[src/rtl/sync_fifo_param.sv]
// sync_fifo_param: parameterised synchronous FIFO with occupancy flags; define SYNC_FIFO_FWFT_EN for first-word-fall-through
module sync_fifo_param #(
    parameter int DATA_WIDTH = 8,
    parameter int DEPTH      = 32,
    parameter int AF_THRESH  = DEPTH - 4,
    parameter int AE_THRESH  = 4
) (
    input  logic                    clk,
    input  logic                    rst,
    input  logic                    clr,
    input  logic                    wr_en,
    input  logic                    rd_en,
    input  logic [DATA_WIDTH-1:0]   data_in,
    output logic [DATA_WIDTH-1:0]   data_out,
    output logic                    buf_empty,
    output logic                    buf_full,
    output logic                    almost_empty,
    output logic                    almost_full,
    output logic [$clog2(DEPTH):0]  counter,
    output logic                    overflow,
    output logic                    underflow
);
    localparam int AW = $clog2(DEPTH);
    localparam int CW = AW + 1;
    localparam logic [CW-1:0] FULL_LVL = CW'(DEPTH);
    localparam logic [CW-1:0] AF_LVL   = CW'(AF_THRESH);
    localparam logic [CW-1:0] AE_LVL   = CW'(AE_THRESH);

    logic [DATA_WIDTH-1:0] mem [DEPTH];
    logic [AW-1:0]         wr_ptr, rd_ptr;
    logic                  rd_acc, wr_acc;

    // flags decode from the registered count; a full FIFO still takes a write when a read frees a slot
    always_comb begin
        buf_empty    = counter == '0;
        buf_full     = counter == FULL_LVL;
        almost_empty = counter <= AE_LVL;
        almost_full  = counter >= AF_LVL;
        rd_acc       = rd_en && !buf_empty;
        wr_acc       = wr_en && (!buf_full || rd_acc);
    end

    // storage write; reset and flush leave contents alone but block new writes
    always_ff @(posedge clk)
        if (rst && !clr && wr_acc) mem[wr_ptr] <= data_in;

    // pointers, occupancy and sticky error flags; flush overrides any request
    always_ff @(posedge clk or negedge rst) begin
        if (!rst) begin
            wr_ptr    <= '0;
            rd_ptr    <= '0;
            counter   <= '0;
            overflow  <= 1'b0;
            underflow <= 1'b0;
        end else if (clr) begin
            wr_ptr    <= '0;
            rd_ptr    <= '0;
            counter   <= '0;
            overflow  <= 1'b0;
            underflow <= 1'b0;
        end else begin
            wr_ptr    <= wr_acc ? wr_ptr + AW'(1) : wr_ptr;
            rd_ptr    <= rd_acc ? rd_ptr + AW'(1) : rd_ptr;
            counter   <= counter + CW'(wr_acc) - CW'(rd_acc);
            overflow  <= overflow || (wr_en && buf_full && !rd_en);
            underflow <= underflow || (rd_en && buf_empty);
        end
    end

`ifdef SYNC_FIFO_FWFT_EN
    // head entry is visible as soon as it is present
    always_comb data_out = buf_empty ? '0 : mem[rd_ptr];
`else
    // registered read port: loads the head on an accepted read, holds otherwise
    always_ff @(posedge clk or negedge rst) begin
        if (!rst)        data_out <= '0;
        else if (clr)    data_out <= '0;
        else if (rd_acc) data_out <= mem[rd_ptr];
    end
`endif
endmodule
[config.mk]
export PLATFORM = asap7
export DESIGN_NAME = sync_fifo_param
export DESIGN_NICKNAME = d
export VERILOG_FILES = /design/src/rtl/sync_fifo_param.sv
export SDC_FILE = /design/constraint.sdc
export NUM_CORES = 1
export LEC_CHECK = 0
export ABC_AREA = 1
export BUFFER_PORTS_ARGS = -buffer_cell BUFx2_ASAP7_75t_R
export CAP_MARGIN = 0
export CORE_ASPECT_RATIO = 1.4
export CORE_MARGIN = 1.2
export CORE_UTILIZATION = 38
export CORNER = TC
export DETAILED_ROUTE_END_ITERATION = 8
export GPL_TIMING_DRIVEN = 0
export PLACE_DENSITY_LB_ADDON = 0.12
export RECOVER_POWER = 50
export SYNTH_ARGS = -nofsm -noshare
export SYNTH_HDL_FRONTEND = slang
export SYNTH_SLANG_ARGS = --single-unit
[constraint.sdc]
# times in ps, capacitances in fF
create_clock -name clk -period 421 [get_ports clk]
set_input_delay 84.2 -clock clk [delete_from_list [all_inputs] [get_ports clk]]
set_output_delay 84.2 -clock clk [all_outputs]
set_load 1 [all_outputs]
Yosys cells after proc, flatten, opt, wreduce, memory -nomap -nowiden
Memory sizes are Yosys's and may differ from the RTL's.
Cells that the tools add are included.
{"block": "classes", "n_addsub": 4, "order_cmp": 2, "eq_ne": 1, "mux": 11, "reduce_logical": 17}
{"op": "$mux 5", "count": 4}
{"op": "$mux 8", "count": 2}
{"op": "$add 5x1->5 const B", "count": 2}
{"op": "$logic_and 1x1->1", "count": 7}
{"op": "$add 6x1->6", "count": 1}
{"op": "$eq 6x6->1 const B", "count": 1}
{"op": "$ge 6x5->1 const B", "count": 1}
{"op": "$le 6x3->1 const B", "count": 1}
{"op": "$logic_not 6->1", "count": 1}
{"op": "$mux 6", "count": 1}
{"op": "$sub 6x1->6", "count": 1}
{"op": "$logic_not 1->1", "count": 4}
{"op": "$mux 1", "count": 4}
{"op": "$reduce_bool 2->1", "count": 2}
{"op": "$logic_or 1x1->1", "count": 3}
{"block": "totals", "ff_bits": 26, "mem_bits_rw": 256, "input_bits": 13, "out_inout_bits": 20, "elab_cells": 42, "memories": 1}
{"name": "mem", "depth": 32, "word_bits": 8, "read_ports": 1, "rd_clocked_by_memory_dff": 0, "wr": 1, "line_no": "29", "text": "logic [DATA_WIDTH-1:0] mem [DEPTH];"}

Depth between registers and ports, before layout
Gate-level depths: netlist of the first run.
{"block": "depth", "depth_word": 8, "depth_mapped": 12, "mapped_depth_nobuf": 12}

Worst setup path before layout of the first run
Ideal clock, no wire load.
{"block": "synth_path", "path_kind": "register to register", "startpoint": "register counter[2]", "endpoint": "register counter[4]", "setup_ps": 22.3, "t_arrival_ps": 361.9, "required_ps": 398.7, "path_slack_ps": 36.8, "stages_incl_launch_ff": 12, "path_buffers": 0, "path_cell_list": "DFFASRHQNx1 NAND2x2 NOR2x1 AOI21x1 NAND2x1 INVx2 OAI21x1 FAx1 NAND2x1 OA21x2 XOR2x2 NOR2x1"}
{"block": "synth_between", "elab_chain_cells": 8, "word_cells_on_any_way": 10}
{"item": "from (decl)", "line_no": "19", "text": "output logic [$clog2(DEPTH):0] counter,"}
{"item": "from (signal assigned)", "line_no": "64", "text": "counter <= counter + CW'(wr_acc) - CW'(rd_acc);"}
{"item": "$logic_not 6->1", "line_no": "35", "text": "buf_empty = counter == '0;"}
{"item": "$logic_not 1->1", "line_no": "39", "text": "rd_acc = rd_en && !buf_empty;"}
{"item": "$logic_and 1x1->1", "line_no": "39"}
{"item": "$logic_or 1x1->1", "line_no": "40", "text": "wr_acc = wr_en && (!buf_full || rd_acc);"}
{"item": "$logic_and 1x1->1", "line_no": "40"}
{"item": "$add 6x1->6", "line_no": "64"}
{"item": "$sub 6x1->6 *", "line_no": "64"}
{"item": "$mux 6 *", "line_no": "55", "text": "end else if (clr) begin"}
Mark *: on every way between the ends. The rest lies on a longest branch, timed or not.
A chain may end at the register's enable or synchronous reset.

Worst setup path after layout of the first run
{"block": "layout_path", "startpoint": "register counter[2]", "endpoint": "memory mem[10][7]"}
{"block": "layout_between", "elab_chain_cells": 8, "word_cells_on_any_way": 10}
{"item": "$logic_not 6->1", "line_no": "35"}
{"item": "$logic_not 1->1", "line_no": "39"}
{"item": "$logic_and 1x1->1", "line_no": "39"}
{"item": "$logic_or 1x1->1 *", "line_no": "40"}
{"item": "$logic_and 1x1->1 *", "line_no": "40"}
{"item": "$logic_and 1x1->1 *", "line_no": "45", "text": "if (rst && !clr && wr_acc) mem[wr_ptr] <= data_in;"}
{"item": "$mux 1 *", "line_no": "45"}
{"item": "$mux 1 (implied by the code) *", "line_no": "45"}
{"item": "to (decl)", "line_no": "29"}
Marks and branches as above.

==> results of run 1 <==
-- area by class of cell --
cell class / count / area [µm²] / share of cell area
multi-input cells: 1039 / 122 / 0.506
inverters: 140 / 6.14 / 0.0256
well taps: 212 / 6.18 / 0.0258
clock buffers: 27 / 6.01 / 0.0250
tie cells: 26 / 1.14 / 0.00474
flip-flops and latches: 282 / 84.5 / 0.352
repair buffers: 25 / 1.82 / 0.00759
plain buffers: 144 / 12.6 / 0.0525
clock inverters: 1 / 0.102 / 0.000425
-- registers in the layout, summed over array words and instances (netlist names) --
name       flops
mem          256
counter        6
data_out       8
overflow       1
rd_ptr         5
underflow      1
wr_ptr         5
-- how the worst max path moves through the flow --
stage / startpoint / end / depth (start not counted)
6_report: counter[2] / mem[10][7] / 9
5_1_grt: counter[2] / mem[3][5] / 10
4_1_cts: counter[2] / mem[3][5] / 10
3_5_place_dp: counter[2] / counter[4] / 11
3_3_place_gp: counter[2] / counter[4] / 11
2_1_floorplan: counter[2] / counter[4] / 11
-- what timing repair did --
action	4_1_cts	5_1_grt
setup buffers	2	0
endpoints found under the hold margin	0	0
endpoints found under the setup margin	1	0
-- worst max-delay path, cell delays in order, from the launching register on --
cell and delay (ps):
DFFASRHQNx1 83, NAND2x1 44, NOR2x1 31, NAND2x1 18
OAI21x1 22, OR5x1 46, BUFx2 37, BUFx2 56
OAI21x1 23, NAND2x1 12
-- placed cells by master, fill, tap and decap left out, drive strengths merged, types with 27 or more instances in the layout --
master	n
OAI21	293
DFFHQN	256
NAND3	196
BUF	196
NAND2	176
AO21	143
INV	141
AOI21	33
AND2	32
OR3	27
-- report_power, final --
part | internal (mW) | leakage, nW | switching, mW
clock | 0.291 | 9.13 | 0.287
sequential | 0.870 | 59.1 | 0.0470
combinational | 0.234 | 149 | 0.378
total | 1.40 | 218 | 0.713
-- stage by stage --
stage | area [µm²] | hold WS, ps | util | setup TNS (ps) | power, mW
3_3_place_gp | 234 | 50.5 | 0.399 | -10.5 | 1.55
6_report | 240 | 13.1 | 0.409 | 0 | 2.11
2_1_floorplan | 226 | 49.4 | - | 0 | 1.41
4_1_cts | 240 | 11.8 | 0.409 | 0 | 2.12
3_5_place_dp | 234 | 51.0 | 0.399 | -11.3 | 1.55
5_1_grt | 240 | 9.25 | 0.409 | 0 | 2.16
-- routing by layer --
metal / part of all wire / wire length [µm]
M6: 0 / 0
M4: 0.057 / 378
M7: 0 / 0
M2: 0.40 / 2610
M3: 0.53 / 3490
M5: 0.017 / 110
-- kinds of logic (layout without fill, tap and decap cells) --
kind of cell	Yosys count	count (layout)	synth area share
AOI/OAI and AO/OA	536	536	0.270
xor gates and xnor gates	5	5	0.00356
adders and majority gates	1	1	0.000907
buffers and inverters	284	337	0.0839
DFF	282	282	0.375
other	1	26	0.000194
and+or+nand+nor	497	497	0.266
==> impl_results.md, run 1 <==
- Fmax: 2.52 GHz
- Commonest cells in the netlist: OAI21x1, DFFHQNx1, NAND3x1, NAND2x1, AO21x1
- Ant diodes: 0
- Layout Nets: 1689
- Crit Path Class: reg2reg
- Sink Count: 282
- Die area: 717 µm²
- DIE HEIGHT: 31.2 µm
- Final period util: 0.943
- R2r worst-path depth: 9
- Vias in the first global route: 13236
- Count of pins over their slew limit: 0
- Most common cell in the synthesized netlist: OAI21x1
- CTS Buf Count: 17
- R2R Setup Slk: 24 ps
- Hpwl dp: 5000 µm
- Area of the core: 587 µm²
- Main synth FF type: DFFHQNx1
- RSZ-0062 raised after global routing: no
- Worst skew pair latency: 87 ps
- Final setup viols: 0
- Clock Tree Buf Depth: 3
- DR iter-0 viols: 229
- Global-route wire length before repair: 9200 µm
- Largest net degree at the start of global routing: 30
- CP max FO: 10
- Avg Inst Size Synth: 0.140 µm²
- Wire length per cell: 3.47 µm
- Worst Hold Class: in2async
- Grt M2 use: 0.248
- Port Buffers: 23
- Die W: 23.0 µm
- Synth Warn #: 1
- Critical path launch point type: flip-flop
- # Max-Cap Violations: 0
- Setup WS pre-CTS: -11.3 ps
- Starting density of the core: 0.383
- Root buffer cell: BUFx8
- PD cells: 8780 mW/mm²
- Count of different cell masters after synthesis: 39
- Critical R2R Capture: mem[10][7]
- Post-synthesis cell area: 225 µm²
- Critical Path Sink Type: flip-flop
- Share of cells above drive strength 1: 0.162
- DRT Pass-1 Iters: 6
- CTS clk-pin slew, worst paths: 17 ps
- I/O pin count: 33
- Placed Instances: 1866
- Synth area leaders: DFFHQNx1, OAI21x1, NAND3x1
- Worst setup margin: 24.1 ps
- Arr. time, crit path: 475 ps
- Total GRT Usage: 0.108
- M3 Use GR: 0.241
- Origin of the critical flop-to-flop path: counter[2]
- DRC violations left: 0
- Layer with the highest usage: M2
- Synth Register Bits: 282
- Yosys top cell area share: 0.332
- Drt via density: 8.12
- Resize count post-CTS: 0
- Final Instance Count excl. Fillers: 1896
- Remaining global-route overflow: 0
- Endpoints failing hold: 0
- Leakage: 218 nW
- GPL Wtd Cong: 0.575
- Final min period: 397 ps
- Peak supply drop: 0.00452 V
- Total wire length: 6590 µm
- Hold_buf cts: 0
- Synth Instances: 1606
- Core Rows: 106
- Fill cell count: 2961
- Routed vias: 15392
- Rel. slew slack: 0.536
- Cell taking the most area after synthesis: DFFHQNx1
- M4 Use GR: 0.0147
- Setup Skew: 8.68 ps
- CP required: 499 ps
- Status: finished clean
- Post-synthesis sequential area ratio: 0.375
- Ys async rst share: 0.0922
- TritonCTS clock tree: built
- Htree depth: 1
- Layout area overhead: 6.64%
- Slew @ Worst Pin: 148 ps
- DRT antenna net count: 0
Note: power is estimated with default switching activity, not from simulation.
==> run 2, diff against run 1 <==
--- a/config.mk
+++ b/config.mk
@@ -14,7 +14,7 @@
 export CORNER = TC
 export DETAILED_ROUTE_END_ITERATION = 8
 export GPL_TIMING_DRIVEN = 0
-export PLACE_DENSITY_LB_ADDON = 0.12
+export PLACE_DENSITY = 0.61
 export RECOVER_POWER = 50
 export SYNTH_ARGS = -nofsm -noshare
 export SYNTH_HDL_FRONTEND = slang
==> constraint.sdc (replaced) <==
# times in ps, capacitances in fF
create_clock -name clk -period 340 [get_ports clk]
set_input_delay 68 -clock clk [delete_from_list [all_inputs] [get_ports clk]]
set_output_delay 68 -clock clk [all_outputs]
set_load 1 [all_outputs]
==> impl_results.md, run 2 (synthesized netlist as in run 1, its figures left out) <==
- Drt via density: 8.00
- Die area: 717 µm²
- Core Rows: 106
- Routed vias: 15264
- Fmax: 3.00 GHz
- Commonest non-fill, non-tap cell in the layout: OAI21x1
- TritonCTS clock tree: built
- Port Buffers: 23
- Arr. time, crit path: 399 ps
- Worst hold margin: 11.1 ps
- Final min period: 334 ps
- Gate power share: 0.293
- Ant diodes: 0
- DR iter-0 viols: 300
- DRT Pass-1 Iters: 6
- Slowest stage delay, CP: 71 ps
- Leakage: 228 nW
- Root buffer cell: BUFx8
- Rel. slew slack: 0.520
- Share of cells above drive strength 1: 0.173
- Fill cell count: 2854
- R2R Setup Slk: 6 ps
- Setup WS pre-CTS: -64.1 ps
- Reg area: 84.5 µm²
- Remaining global-route overflow: 0
- CTS clk-pin slew, worst paths: 17 ps
- Slew @ Worst Pin: 153 ps
- Largest net degree at the start of global routing: 30
- CP Cell Sequence: NAND2x2 -> NOR2x2 -> AOI21x1 -> BUFx6f -> NOR2x2 -> OAI21x1 -> FAx1 -> NAND2x1 -> OA21x2 -> XOR2x2 -> NOR2x1
- Starting density of the core: 0.383
- Critical Path Sink Type: flip-flop
- Sink Count: 282
- Worst setup margin: 6.14 ps
- Vias in the first global route: 13216
- CTS Buf Count: 17
- Area of the core: 587 µm²
- Sequential power share: 0.420
- Hpwl dp: 4740 µm
- RSZ-0062 raised after global routing: yes
- Critical R2R Capture: counter[4]
- Origin of the critical flop-to-flop path: counter[0]
- Count of pins over their slew limit: 0
- Setup Skew: 8.78 ps
- Die W: 23.0 µm
- Max FFs per register: 256
- Net load switching power: 0.892 mW
- CP max FO: 3
- Htree depth: 1
- Multi-input combinational cell area: 122 µm²
- Worst Hold Class: in2async
- Layout area overhead: 8.58%
- Final period util: 0.982
- Peak supply drop: 0.00569 V
- Worst skew pair latency: 88 ps
- Total GRT Usage: 0.100
- DIE HEIGHT: 31.2 µm
- Most frequent CP cell: NOR2x2
- Sw frac: 0.333
- Final setup viols: 0
- Total wire length: 6140 µm
- Utilization after layout: 0.416
- PD cells: 11000 mW/mm²
- Critical path launch point type: flip-flop
- Critical path's slowest cell: DFFASRHQNx1
- Layout Nets: 1700
- Most flops, register: mem
- Crit Path Class: reg2reg
- DRC violations left: 0
- GPL Wtd Cong: 0.573
- Top Registers: mem: 256 flops, data_out: 8 flops, counter: 6 flops
- CP required: 405 ps
- Clock power share: 0.286
- Clock Tree Buf Depth: 3
- R2r worst-path depth: 11
- Wire length per cell: 3.22 µm
- # Max-Cap Violations: 0
- Endpoints failing hold: 0
- Pint: 1.79 mW
- Global-route wire length before repair: 8670 µm
- I/O pin count: 33
- Status: finished clean
- DRT antenna net count: 0
- Most frequent cells in the layout: OAI21x1, DFFHQNx1, NAND3x1, NAND2x1, AO21x1
==> run 2: cell count changes in the layout (fill, tap and decap cells not counted), moves of 5 or more <==
cell,change
BUFx2,-16
BUFx6f,+9
BUFx4f,+7
INVx3,+5
BUFx12f,+6
==> run 2: stage by stage <==
stage | std cells | TNS, ps | power [mW] | cell area (µm²)
2_1_floorplan | 1631 | -29.3 | 1.74 | 226
3_3_place_gp | 1866 | -3716 | 1.91 | 234
3_5_place_dp | 1866 | -4632 | 1.91 | 234
4_1_cts | 1898 | -0.429 | 2.67 | 242
5_1_grt | 1907 | -25.5 | 2.74 | 244
6_report | 1907 | 0 | 2.68 | 244
==> run 2: cell type report <==
| class | count | share of cell area |
|---|---|---|
| Clock inverter | 4 | 0.00149 |
| Tie cell | 26 | 0.00465 |
| Sequential cell | 282 | 0.346 |
| Tap cell | 212 | 0.0253 |
| Inverter | 140 | 0.0254 |
| Timing Repair Buffer | 44 | 0.0150 |
| Multi-Input combinational cell | 1039 | 0.500 |
| Clock buffer | 24 | 0.0263 |
| Buffer | 136 | 0.0558 |
==> run 2: critical path, delay by kind of cell, from the launching register on <==
kind,cells,cell delay [ps]
xor gates and xnor gates,1,27
adders and majority gates,1,28
buffers and inverters,1,24
AOI/OAI and AO/OA,3,70
and+or+nand+nor,5,91
DFF,1,71
==> run 2: power groups by stage <==
| stage | combinational [mW] | sequential (mW) | clock, mW |
|---|---|---|---|
| 3_3_place_gp | 0.742 | 1.17 | 0 |
| 2_1_floorplan | 0.585 | 1.16 | 0 |
| 5_1_grt | 0.812 | 1.13 | 0.797 |
| 6_report | 0.786 | 1.13 | 0.769 |
| 3_5_place_dp | 0.744 | 1.17 | 0 |
| 4_1_cts | 0.767 | 1.13 | 0.770 |
==> run 2: how the worst max path moves through the flow <==
stage / depth (start not counted) / end / slack, ps / startpoint
3_3_place_gp: 11 / counter[4] / -66 / counter[2]
3_5_place_dp: 10 / counter[4] / -64 / counter[1]
6_report: 11 / counter[4] / 6 / counter[0]
4_1_cts: 11 / counter[4] / -0.4 / counter[0]
5_1_grt: 11 / counter[4] / -4 / counter[0]
2_1_floorplan: 11 / counter[4] / -29 / counter[2]
==> run 2: timing repair <==
action | 4_1_cts | 5_1_grt
hold buffers | 1 | 0
gates cloned | 0 | 3
resized for setup | 28 | 43
setup buffers | 11 | 6
endpoints found under the hold margin | 3 | 0
setup endpoints to repair | 260 | 250
pin swaps | 9 | 6
==> run 2: routing by layer <==
metal | up-vias | routed length (µm) | global-route usage | share of wire
M2 | 8915 | 2280 | 0.219 | 0.37
M7 | - | 0 | 0 | 0
M3 | 725 | 3330 | 0.228 | 0.54
M1 | 5569 | - | - | -
M4 | 55 | 429 | 0.0180 | 0.070
M5 | 0 | 103 | 0.0148 | 0.017
M6 | 0 | 0 | 0 | 0
==> run 3, diff against run 2 <==
--- a/config.mk
+++ b/config.mk
@@ -5,7 +5,6 @@
 export SDC_FILE = /design/constraint.sdc
 export NUM_CORES = 1
 export LEC_CHECK = 0
-export ABC_AREA = 1
 export BUFFER_PORTS_ARGS = -buffer_cell BUFx2_ASAP7_75t_R
 export CAP_MARGIN = 0
 export CORE_ASPECT_RATIO = 1.4
==> impl_results.md, run 3 <==
- Most flops, register: mem
- Setup Skew: 8.77 ps
- Sequential power share: 0.378
- Synth Instances: 1564
- Synth Warn #: 1
- Layout Nets: 1712
- CP required: 412 ps
- DRT antenna net count: 0
- CP max FO: 5
- CP Buf/Inv Count: 3
- R2r worst-path depth: 9
- Most frequent cells in the layout: DFFHQNx1, OA21x2, NAND2x1, NAND2x2, INVx1
- Max FFs per register: 256
- Count of different cell masters after synthesis: 39
- Final min period: 362 ps
- Avg Inst Size Synth: 0.129 µm²
- Status: complete, but fails checks
- TritonCTS clock tree: built
- Core Rows: 100
- Vias in the first global route: 12923
- Area of the core: 523 µm²
- Crit Path Class: reg2reg
- Top cell family by delay on the critical path: simple AND/OR/NAND/NOR gates
- I/O pin count: 33
- Fill cell count: 2641
- Slew @ Worst Pin: 157 ps
- Peak supply drop: 0.00483 V
- DR iter-0 viols: 292
- Top Layer Used: M5
- Pint: 2.03 mW
- Routed vias: 15188
- Largest net degree at the start of global routing: 29
- Synth area leaders: DFFHQNx1, NAND2x1, OA21x2
- Crit. Startpoint: counter[3]
- Critical path's slowest cell: DFFASRHQNx1
- Worst setup margin: -22.2 ps
- Top Registers: mem: 256 flops, data_out: 8 flops, counter: 6 flops
- Remaining global-route overflow: 0
- Fmax: 2.76 GHz
- Critical Path Sink Type: flip-flop
- Cell taking the most area after synthesis: DFFHQNx1
- Port Buffers: 32
- Gate power share: 0.382
- Origin of the critical flop-to-flop path: counter[3]
- Leakage: 267 nW
- RSZ-0062 raised after global routing: yes
- Clock Tree Buf Depth: 3
- Sw frac: 0.336
- Slowest stage delay, CP: 66 ps
- Htree depth: 1
- Layout area overhead: 19.5%
- Total GRT Usage: 0.107
- Die W: 21.8 µm
- Post-synthesis sequential area ratio: 0.420
- Rel. slew slack: 0.509
- Crit path depth: 9
- # Max-Cap Violations: 0
- Share of cells above drive strength 1: 0.519
- CP Cell Sequence: AND5x2 -> BUFx3 -> AO31x2 -> OR4x2 -> OR4x1 -> BUFx6f -> BUFx12f -> NAND2x1 -> OA21x2
- Count of pins over their slew limit: 0
- Global-route wire length before repair: 8280 µm
- Commonest cells in the netlist: NAND2x1, DFFHQNx1, OA21x2, INVx1, OA211x2
- Arr. time, crit path: 434 ps
- Final Power: 3.06 mW
- Hpwl dp: 4220 µm
- Critical Path Sink: mem[25][2]
- Post-synthesis cell area: 201 µm²
- Die area: 647 µm²
- DRT Pass-1 Iters: 4
- Synth Register Bits: 282
- Main synth FF type: DFFHQNx1
- Worst skew pair latency: 91 ps
- Net load switching power: 1.03 mW
- PD cells: 12700 mW/mm²
- Root buffer cell: BUFx8
- Routed wl M3: 3430 µm
- Total wire length: 6110 µm
- WL M2: 2040 µm
- R2R Setup Slk: -22 ps
- Critical R2R Capture: mem[25][2]
- Setup WS pre-CTS: -99.7 ps
- Ant diodes: 0
- CTS clk-pin slew, worst paths: 17 ps
- Sink Count: 282
- Wire length per cell: 3.20 µm
- Worst Hold Class: in2reg
- Endpoints failing hold: 0
- Clock power share: 0.240
- M4 wire len: 445 µm
- GPL Wtd Cong: 0.623
- Failing checks: negative setup slack
- Drt via density: 7.96
- Ys async rst share: 0.0922
- Final period util: 1.07
- CTS Buf Count: 16
- Starting density of the core: 0.384
- Most common cell in the synthesized netlist: NAND2x1
- Critical path launch point type: flip-flop
- Commonest non-fill, non-tap cell in the layout: DFFHQNx1
- DIE HEIGHT: 29.6 µm
- Final setup viols: 205
- Yosys top cell area share: 0.371
- DRC violations left: 0
- Hold_sp: clr
run 3: cell count changes in the layout (fill, tap and decap cells not counted), sizes merged, moves of 31 or more:
cell,delta
OAI21,-282
OA21,+236
NAND3,-196
NAND2,+177
OA211,+95
AO21,-76
BUF,+46
AOI21,-33
OR2,+31
run 3: layout make-up:
cell class	instances	area [µm²]	area share
buffer	110	12.3	0.0513
clock inverter	1	0.117	0.000486
tie	26	1.14	0.00473
tap	200	5.83	0.0243
inverter	132	5.86	0.0244
timing repair buffer	113	13.2	0.0547
multi-input combinational	1017	111	0.462
clock buffer	27	6.28	0.0262
sequential	282	84.5	0.352
run 3: cell families (layout without fill, tap and decap cells):
kind of cell	Yosys count	after routing	synth area share
adders and majority gates	1	1	0.00102
DFF	282	282	0.420
buffers and inverters	272	383	0.0882
AOI/OAI and AO/OA	457	457	0.242
other	1	26	0.000218
xor gates and xnor gates	12	12	0.00957
and+or+nand+nor	539	547	0.239
run 3: power groups by stage:
stage / clock network (mW) / registers (mW) / logic (mW)
after floorplan: 0 / 1.18 / 0.799
after global placement: 0 / 1.18 / 1.05
final: 0.734 / 1.16 / 1.17
after CTS: 0.733 / 1.15 / 1.11
after global routing: 0.759 / 1.16 / 1.19
after detailed placement: 0 / 1.18 / 1.05
run 3: metrics by stage:
| step | area [µm²] | TNS (ps) | utilization | hold slack [ps] | cells |
|---|---|---|---|---|---|
| after CTS | 223 | -1397 | 0.427 | 3.94 | 1865 |
| final | 240 | -1962 | 0.459 | 6.36 | 1908 |
| after global placement | 210 | -12285 | 0.402 | 64.2 | 1821 |
| after global routing | 240 | -3714 | 0.459 | 3.34 | 1908 |
| after detailed placement | 210 | -12651 | 0.402 | 64.0 | 1821 |
| after floorplan | 202 | -49.6 | - | 46.8 | 1589 |
run 3: worst min-delay path by stage:
stage / end / slack [ps] / depth (start not counted)
6_report: overflow / 6 / 2
4_1_cts: counter[0] / 4 / 2
5_1_grt: overflow / 3 / 2
3_5_place_dp: mem[30][1] / 64 / 2
3_3_place_gp: mem[28][5] / 64 / 2
2_1_floorplan: counter[0] / 47 / 0
run 3: routing by layer:
metal,track usage,up-vias
M5,0.0237,0
M2,0.222,8743
M4,0.0109,116
M7,0,-
M3,0.254,919
M1,-,5410
M6,0,0
run 3: repair_timing:
action	in CTS	in global routing
setup endpoints to repair	238	256
hold buffers	1	0
gates cloned	5	23
setup buffers	38	23
pin swaps	22	25
endpoints found under the hold margin	5	0
gates resized for setup	100	249
